## src/rtl/rvvi_sched_pkg.sv

```systemverilog
`default_nettype none
// ============================================================================
//  Module  : rvvi_sched_pkg
//  Purpose : Shared types for the RVVI trace scheduler. These are the
//            scheduler FSM states and the error codes it reports.
//  Revision: 1.0 - initial release
// ============================================================================
package rvvi_sched_pkg;

    typedef enum logic [1:0] {
        IDLE = 2'd0,
        RUN  = 2'd1,
        DONE = 2'd2,
        ERR  = 2'd3
    } state_t;

    typedef enum logic [1:0] {
        ERR_NONE  = 2'd0,
        ERR_GAP   = 2'd1,
        ERR_STALE = 2'd2,
        ERR_DUP   = 2'd3
    } err_t;

endpackage
`default_nettype wire

```

## src/rtl/rvvi_trace_hold.sv

```systemverilog
`default_nettype none
// ============================================================================
//  Module  : rvvi_trace_hold
//  Purpose : One-entry holding register for a single trace stream.
//  Ports   : clk, reset_n       - clock, async active-low reset
//            flush_i            - drop any held record
//            enable_i           - scheduler is accepting records
//            valid_i / ready_o  - upstream handshake
//            order_i / rec_i    - upstream record
//            drain_i            - scheduler consumed the held record
//            hold_v_o, hold_order_o, hold_rec_o - held record
//  Revision: 1.0 - initial release
// ============================================================================
module rvvi_trace_hold #(
    parameter int ORDER_W = 64,
    parameter int RECW    = 256
) (
    input  logic               clk,
    input  logic               reset_n,
    input  logic               flush_i,
    input  logic               enable_i,
    input  logic               valid_i,
    output logic               ready_o,
    input  logic [ORDER_W-1:0] order_i,
    input  logic [RECW-1:0]    rec_i,
    input  logic               drain_i,
    output logic               hold_v_o,
    output logic [ORDER_W-1:0] hold_order_o,
    output logic [RECW-1:0]    hold_rec_o
);

    logic               v_q, v_d;
    logic [ORDER_W-1:0] order_q;
    logic [RECW-1:0]    rec_q;
    logic               w_load;

    // Ready only while empty. A drained entry therefore refills no earlier
    // than the following cycle.
    assign ready_o = ~v_q & enable_i;
    assign w_load  = valid_i & ready_o;

    always_comb begin
        v_d = v_q;
        if (flush_i)      v_d = 1'b0;
        else if (w_load)  v_d = 1'b1;
        else if (drain_i) v_d = 1'b0;
    end

    always_ff @(posedge clk or negedge reset_n) begin
        if (!reset_n) begin
            v_q     <= 1'b0;
            order_q <= '0;
            rec_q   <= '0;
        end else begin
            v_q <= v_d;
            if (w_load && !flush_i) begin
                order_q <= order_i;
                rec_q   <= rec_i;
            end
        end
    end

    assign hold_v_o     = v_q;
    assign hold_order_o = order_q;
    assign hold_rec_o   = rec_q;

endmodule
`default_nettype wire

```

## src/rtl/rvvi_trace_scheduler.sv

```systemverilog
`default_nettype none
// ============================================================================
//  Module  : rvvi_trace_scheduler
//  Purpose : Merges NREQ trace streams onto one RVVI retire slot in strict
//            ORDER sequence. Reports gaps, stale records and duplicates.
//            Signals end-of-trace when every stream is exhausted.
//  Ports   : clk, reset_n                      - clock, async active-low reset
//            start, clear, start_order         - control
//            req_valid/ready/order/rec/done    - per-stream inputs (packed)
//            out_valid/ready/order/rec/src     - retired record
//            busy, done, err, err_code         - status
//  Revision: 1.0 - initial release
// ============================================================================
module rvvi_trace_scheduler
    import rvvi_sched_pkg::*;
#(
    parameter int NREQ    = 4,
    parameter int ORDER_W = 64,
    parameter int RECW    = 256,
    parameter int TIMEOUT = 1024,
    localparam int SRC_W  = (NREQ > 1) ? $clog2(NREQ) : 1
) (
    input  logic                    clk,
    input  logic                    reset_n,
    input  logic                    start,
    input  logic                    clear,
    input  logic [ORDER_W-1:0]      start_order,
    input  logic [NREQ-1:0]         req_valid,
    output logic [NREQ-1:0]         req_ready,
    input  logic [NREQ*ORDER_W-1:0] req_order,
    input  logic [NREQ*RECW-1:0]    req_rec,
    input  logic [NREQ-1:0]         req_done,
    output logic                    out_valid,
    input  logic                    out_ready,
    output logic [ORDER_W-1:0]      out_order,
    output logic [RECW-1:0]         out_rec,
    output logic [SRC_W-1:0]        out_src,
    output logic                    busy,
    output logic                    done,
    output logic                    err,
    output logic [1:0]              err_code
);

    localparam int WD_W = (TIMEOUT > 2) ? $clog2(TIMEOUT) : 1;

    state_t             state_q, state_d;
    err_t               err_code_q, err_code_d;
    logic [ORDER_W-1:0] exp_order_q, exp_order_d;
    logic [WD_W-1:0]    wdog_q, wdog_d;
    logic               out_valid_q, out_valid_d;
    logic [ORDER_W-1:0] out_order_q, out_order_d;
    logic [RECW-1:0]    out_rec_q, out_rec_d;
    logic [SRC_W-1:0]   out_src_q, out_src_d;
    // Holds req_ready low for the first cycle after reset so every output is 0 in reset.
    logic               rdy_en_q;

    logic [NREQ-1:0]    w_hold_v, w_match, w_stale, w_drain;
    logic [ORDER_W-1:0] w_hold_order [NREQ];
    logic [RECW-1:0]    w_hold_rec   [NREQ];
    logic [SRC_W-1:0]   w_sel;
    logic               w_run, w_idle, w_dup, w_err_stale, w_emit;
    logic               w_stall, w_wd_cnt, w_err_gap, w_start, w_all_done;

    assign w_run   = (state_q == RUN);
    assign w_idle  = (state_q == IDLE);
    assign w_start = w_idle & start & ~clear;

    for (genvar i = 0; i < NREQ; i++) begin : g_hold
        logic [ORDER_W-1:0] w_diff;

        rvvi_trace_hold #(.ORDER_W(ORDER_W), .RECW(RECW)) u_hold (
            .clk         (clk),
            .reset_n     (reset_n),
            .flush_i     (clear),
            .enable_i    (rdy_en_q & (w_idle | w_run)),
            .valid_i     (req_valid[i]),
            .ready_o     (req_ready[i]),
            .order_i     (req_order[i*ORDER_W +: ORDER_W]),
            .rec_i       (req_rec[i*RECW +: RECW]),
            .drain_i     (w_drain[i]),
            .hold_v_o    (w_hold_v[i]),
            .hold_order_o(w_hold_order[i]),
            .hold_rec_o  (w_hold_rec[i])
        );

        // A zero distance is a match. A negative distance (MSB set) means
        // the record is behind the expected ORDER, which makes it stale.
        assign w_diff     = w_hold_order[i] - exp_order_q;
        assign w_match[i] = w_hold_v[i] & (w_diff == '0);
        assign w_stale[i] = w_hold_v[i] & w_diff[ORDER_W-1];
        assign w_drain[i] = w_emit & (w_sel == SRC_W'(i));
    end

    // Lowest-index matching stream
    always_comb begin
        w_sel = '0;
        for (int i = NREQ - 1; i >= 0; i--) begin
            if (w_match[i]) w_sel = SRC_W'(i);
        end
    end

    // This is true when more than one bit of w_match is set.
    assign w_dup       = w_run & ((w_match & (w_match - 1'b1)) != '0);
    assign w_err_stale = w_run & (|w_stale);
    assign w_stall     = out_valid_q & ~out_ready;
    assign w_emit      = w_run & (|w_match) & ~w_stall & ~w_dup & ~w_err_stale;
    assign w_wd_cnt    = w_run & (|w_hold_v) & ~w_emit & ~w_stall;
    assign w_err_gap   = w_wd_cnt & (wdog_q == WD_W'(TIMEOUT - 1));
    assign w_all_done  = (&req_done) & ~(|w_hold_v) & ~out_valid_q;

    // FSM next state and error code
    always_comb begin
        state_d    = state_q;
        err_code_d = err_code_q;
        if (clear) begin
            state_d    = IDLE;
            err_code_d = ERR_NONE;
        end else begin
            case (state_q)
                IDLE: if (start) state_d = RUN;
                RUN: begin
                    if (w_dup) begin
                        state_d    = ERR;
                        err_code_d = ERR_DUP;
                    end else if (w_err_stale) begin
                        state_d    = ERR;
                        err_code_d = ERR_STALE;
                    end else if (w_err_gap) begin
                        state_d    = ERR;
                        err_code_d = ERR_GAP;
                    end else if (w_all_done) begin
                        state_d    = DONE;
                    end
                end
                default: ;
            endcase
        end
    end

    // Expected ORDER, watchdog and output slot
    always_comb begin
        exp_order_d = exp_order_q;
        wdog_d      = wdog_q;
        out_valid_d = out_valid_q;
        out_order_d = out_order_q;
        out_rec_d   = out_rec_q;
        out_src_d   = out_src_q;
        if (clear) begin
            exp_order_d = '0;
            wdog_d      = '0;
            out_valid_d = 1'b0;
            out_order_d = '0;
            out_rec_d   = '0;
            out_src_d   = '0;
        end else begin
            if (w_start) begin
                exp_order_d = start_order;
                wdog_d      = '0;
            end else if (w_emit) begin
                exp_order_d = exp_order_q + 1'b1;
                wdog_d      = '0;
            end else if (w_wd_cnt) begin
                wdog_d      = wdog_q + 1'b1;
            end

            if (w_emit) begin
                out_valid_d = 1'b1;
                out_order_d = w_hold_order[w_sel];
                out_rec_d   = w_hold_rec[w_sel];
                out_src_d   = w_sel;
            end else if (out_ready) begin
                out_valid_d = 1'b0;
            end
        end
    end

    always_ff @(posedge clk or negedge reset_n) begin
        if (!reset_n) begin
            state_q     <= IDLE;
            err_code_q  <= ERR_NONE;
            exp_order_q <= '0;
            wdog_q      <= '0;
            out_valid_q <= 1'b0;
            out_order_q <= '0;
            out_rec_q   <= '0;
            out_src_q   <= '0;
            rdy_en_q    <= 1'b0;
        end else begin
            state_q     <= state_d;
            err_code_q  <= err_code_d;
            exp_order_q <= exp_order_d;
            wdog_q      <= wdog_d;
            out_valid_q <= out_valid_d;
            out_order_q <= out_order_d;
            out_rec_q   <= out_rec_d;
            out_src_q   <= out_src_d;
            rdy_en_q    <= 1'b1;
        end
    end

    assign out_valid = out_valid_q;
    assign out_order = out_order_q;
    assign out_rec   = out_rec_q;
    assign out_src   = out_src_q;
    assign busy      = (state_q == RUN);
    assign done      = (state_q == DONE);
    assign err       = (state_q == ERR);
    assign err_code  = err_code_q;

endmodule
`default_nettype wire

```

## config.mk

```make
export PLATFORM = asap7
export DESIGN_NAME = rvvi_trace_scheduler
export DESIGN_NICKNAME = d
export VERILOG_FILES = /design/src/rtl/rvvi_sched_pkg.sv /design/src/rtl/rvvi_trace_hold.sv /design/src/rtl/rvvi_trace_scheduler.sv
export SDC_FILE = /design/constraint.sdc
export NUM_CORES = 2
export LEC_CHECK = 0
export ABC_CLOCK_PERIOD_IN_PS = 2070
export BUFFER_PORTS_ARGS = -buffer_cell BUFx2_ASAP7_75t_R
export CAP_MARGIN = 10
export CORE_AREA = 2.5 2.5 63.9 64.1
export CORNER = TC
export CTS_BUF_LIST = BUFx8_ASAP7_75t_R BUFx16f_ASAP7_75t_R
export DETAILED_ROUTE_END_ITERATION = 6
export DIE_AREA = 0 0 66.4 66.6
export HOLD_SLACK_MARGIN = 10.0
export PLACE_DENSITY_LB_ADDON = 0.3
export SYNTH_ARGS = -nofsm -noshare
export SYNTH_HDL_FRONTEND = slang
export SYNTH_SLANG_ARGS = --single-unit
```

## constraint.sdc

```tcl
# times in ps, capacitances in fF
create_clock -name clk -period 2070 [get_ports clk]
set_input_delay 414 -clock clk [delete_from_list [all_inputs] [get_ports clk]]
set_output_delay 414 -clock clk [all_outputs]
set_load 2 [all_outputs]
```

==> metrics.csv <==
stage;metric;value;unit
floorplanning;rows;227;
logic_synthesis;synth-seq-cells;1686;
pwr;p_leak;1310;nW
pwr;ir_drop;1.00;mV
worst_setup_path;critPathLaunchType;register;
global_routing;grt_usage;16.2;%
floorplanning;die_area;4420;um2
floorplanning;coreArea;3760;um2
logic_synthesis;synth_comb_area_leader;compound AO/OA/AOI/OAI gates;
floorplanning;start_util;42.9;%
final_layout;mostFrequentLayoutCell;AO21x1;
final_layout;nNetsFinal;16300;
route;route.final.wire_length;63.0;mm
placement;io_buffers;1688;
route;wl_per_cell;4.01;um
route;vias;134000;
run_status;status;finished, violations left;
logic_synthesis;synth_xor_area_share;4.79;%
final_layout;syn_to_final_growth;13.6;%
timing;period_share;69.4;%
timing;period_needed;1437;ps
timing;setup_violations;0;
clock_tree;cts_tree;built;
global_routing;grt_max_degree;196;
timing;rsz0062_at_grt;false;
route;drt_iter0_markers;3864;
timing;slew_headroom;-6.28;%
clock_tree;clk_pin_slew;18;ps
final_layout;nFillCells;20100;
global_routing;overflow;0;
logic_synthesis;ys_seq_area_share;39.6;%
final_layout;num_antenna_cells;0;
clock_tree;clock_path_buffers;4;
route;dr.pass1.iters;5;
worst_setup_path;worstPathMaxFanout;73;
clock_tree;holdBufCountCts;0;
placement;place_inst;15500;
pwr;power.density;1930;nW/um2
hold_path;hp-class;register to register;
worst_setup_path;crit_path_end_kind;register;
pwr;total_power;0.00354;W
clock_tree;cts_buffers;101;
logic_synthesis;synth_ff_type;DFFASRHQNx1;
floorplanning;die_width;66.4;um
timing;max_freq;696;MHz
final_layout;multi_input_area;870;um2
final_layout;regArea;639;um2
timing;final.setup.tns;0;ps
route;post-route-drc-count;0;
timing;whs;69.8;ps
logic_synthesis;synthCells;12100;
placement;dp_hpwl;50.1;mm
logic_synthesis;synth_cell_type_count;46;
timing;worst_pin_slew;340;ps
worst_setup_path;arrival;1533;ps
clock_tree;cts_setup_buffers;0;
job;max-cap-violations;0;
logic_synthesis;syn_area;1610;um2
final_layout;mostFrequentLayoutCells;2010 x AO21x1, 1687 x TIEHIx1, 1687 x BUFx2, 1686 x DFFASRHQNx1, 1304 x NOR2x1;
run_status;violations;max-slew violations;
logic_synthesis;yosysWarnings;1;
timing;skew;18.6;ps
logic_synthesis;async_flop_share;100;%
logic_synthesis;synth-compound-area-share;27.0;%
clock_tree;clk_latency;124;ps
clock_tree;clock-sinks;1686;
worst_setup_path;worstPathRequired;2166;ps
global_routing;grt_pass1_wl;83.3;mm
worst_setup_path;critPathKind;register to register;
global_routing;grt_pass1_vias;111000;
logic_synthesis;synth-adder-area-share;0.531;%
timing;drv_slew;59;
hold_path;whs_path_depth;2;
floorplanning;fp.dieH;66.6;um
final_layout;drive_gt1_share;35.5;%
timing;final_hold_viol_count;0;
logic_synthesis;synth-simple-area-share;21.6;%
route;viasPerCell;8.51;
logic_synthesis;syn_avg_cell_area;0.133;um2
clock_tree;cts.repair.resized;0;
route;drtAntennaViolNets;0;
floorplanning;ioPinCount;1689;
worst_setup_path;r2r_cells;23;
placement;place_congestion;0.693;
clock_tree;htree_levels;3;
clock_tree;root_buffer;BUFx16f;
final_layout;layout.cells.non_filler;15700;
worst paths after layout:
path                                            start                                     endpoint  slack (ps)
setup / recovery           exp_order_q[0]$_DFFE_PN0P_                     out_rec[106]$_DFFE_PN0P_         633
hold / removal                  wdog_q[6]$_DFFE_PN0P_                        wdog_q[6]$_DFFE_PN0P_          70
setup reg to reg           exp_order_q[0]$_DFFE_PN0P_                     out_rec[106]$_DFFE_PN0P_         633
hold reg to reg                 wdog_q[6]$_DFFE_PN0P_                        wdog_q[6]$_DFFE_PN0P_          70
max in group asynchronous                     reset_n                     out_rec[109]$_DFFE_PN0P_        1331
min in group asynchronous                     reset_n  g_hold[3].u_hold.hold_rec_o[51]$_DFFE_PN0P_         289
report_power, final:
group | internal (W) | switching, W | leakage [nW]
combinational | 0.000798 | 0.000764 | 972
clock | 0.000376 | 0.000383 | 62.4
sequential | 0.00100 | 0.000213 | 277
critical path: stages, from the launching register on:
cell and delay (ps):
DFFASRHQNx1 96, INVx1 58, NAND2x1 21, FAx1 46, NOR2x1 31, AO221x1 40
AO222x2 54, AO221x1 49, AO221x1 48, XOR2x2 31, OR4x1 37, OR5x1 53
OR5x1 53, OR4x1 42, OR5x1 86, OA221x2 48, AO221x1 99, NAND3x1 70
BUFx10 38, BUFx24 24, BUFx24 55, BUFx3 112, AND2x2 43, OA21x2 21
state kept, by name (all words and copies together), names as in the netlist, 2 cells and up:
| signal | flops |
|---|---|
| out_order | 64 |
| g_hold.u_hold.hold_order_o | 256 |
| exp_order_q | 64 |
| out_rec | 256 |
| wdog_q | 10 |
| err_code | 2 |
| g_hold.u_hold.hold_v_o | 4 |
| state_q | 2 |
| out_src | 2 |
| g_hold.u_hold.hold_rec_o | 1024 |
logic make-up after synthesis:
kind of cell | count (synthesis)
buffers and inverters | 1803
AO/OA/AOI/OAI | 4218
AND/OR/NAND/NOR | 3894
adder cells (fa/ha/maj) | 63
other | 1
XOR/XNOR | 482
flip-flops | 1686
metal layers:
metal  wire length (um)  track usage [%]  vias to the layer above
M1                    -                -                    45000
M2                19200             33.0                    74000
M3                27000             29.6                    12600
M4                10800             9.31                     2021
M5                 5720             8.43                       92
M6                  113            0.237                       58
M7                   23           0.0186                        -
synthesized netlist by cell type (10+ instances only):
library cell | instances | area share, %
AO31x2 | 14 | 0.20
NOR2x1 | 1304 | 7.1
AND2x2 | 1036 | 5.6
AND3x1 | 291 | 1.6
XOR2x2 | 122 | 1.2
AO32x1 | 78 | 0.56
DFFASRHQNx1 | 1686 | 40
AOI221x1 | 15 | 0.19
OA21x2 | 848 | 5.4
AOI211x1 | 30 | 0.33
AND5x1 | 12 | 0.087
AO221x1 | 91 | 0.82
AO22x1 | 117 | 0.95
AOI22x1 | 18 | 0.16
XNOR2x2 | 360 | 3.6
AND4x1 | 80 | 0.51
BUFx2 | 804 | 3.6
NAND2x1 | 541 | 2.9
NOR3x1 | 27 | 0.27
AO211x2 | 27 | 0.39
OA211x2 | 491 | 3.6
OAI21x1 | 91 | 0.66
INVx1 | 991 | 2.7
OR4x1 | 75 | 0.47
OR2x2 | 342 | 1.9
NAND3x1 | 28 | 0.28
OR5x1 | 46 | 0.33
OR3x1 | 112 | 0.61
OA31x2 | 10 | 0.14
MAJx2 | 59 | 0.48
AOI21x1 | 354 | 2.6
AO21x1 | 2011 | 11
stage by stage:
step	util [%]	cell area (um2)	setup WS, ps
finish	48.7	1830	633
detailed placement	47.5	1780	722
global placement	47.4	1780	731
global route	48.7	1830	640
floorplan	-	1690	1181
CTS	48.6	1830	713
layout make-up:
type | instances | area share, %
tie cells | 1687 | 4.03
clock buffers | 116 | 1.91
multi-input cells | 8657 | 47.5
inverters | 991 | 2.37
clock inverters | 66 | 0.443
repair buffers | 1824 | 7.73
flip-flops and latches | 1686 | 34.9
well taps | 683 | 1.09
(Power assumes the default switching activity.)
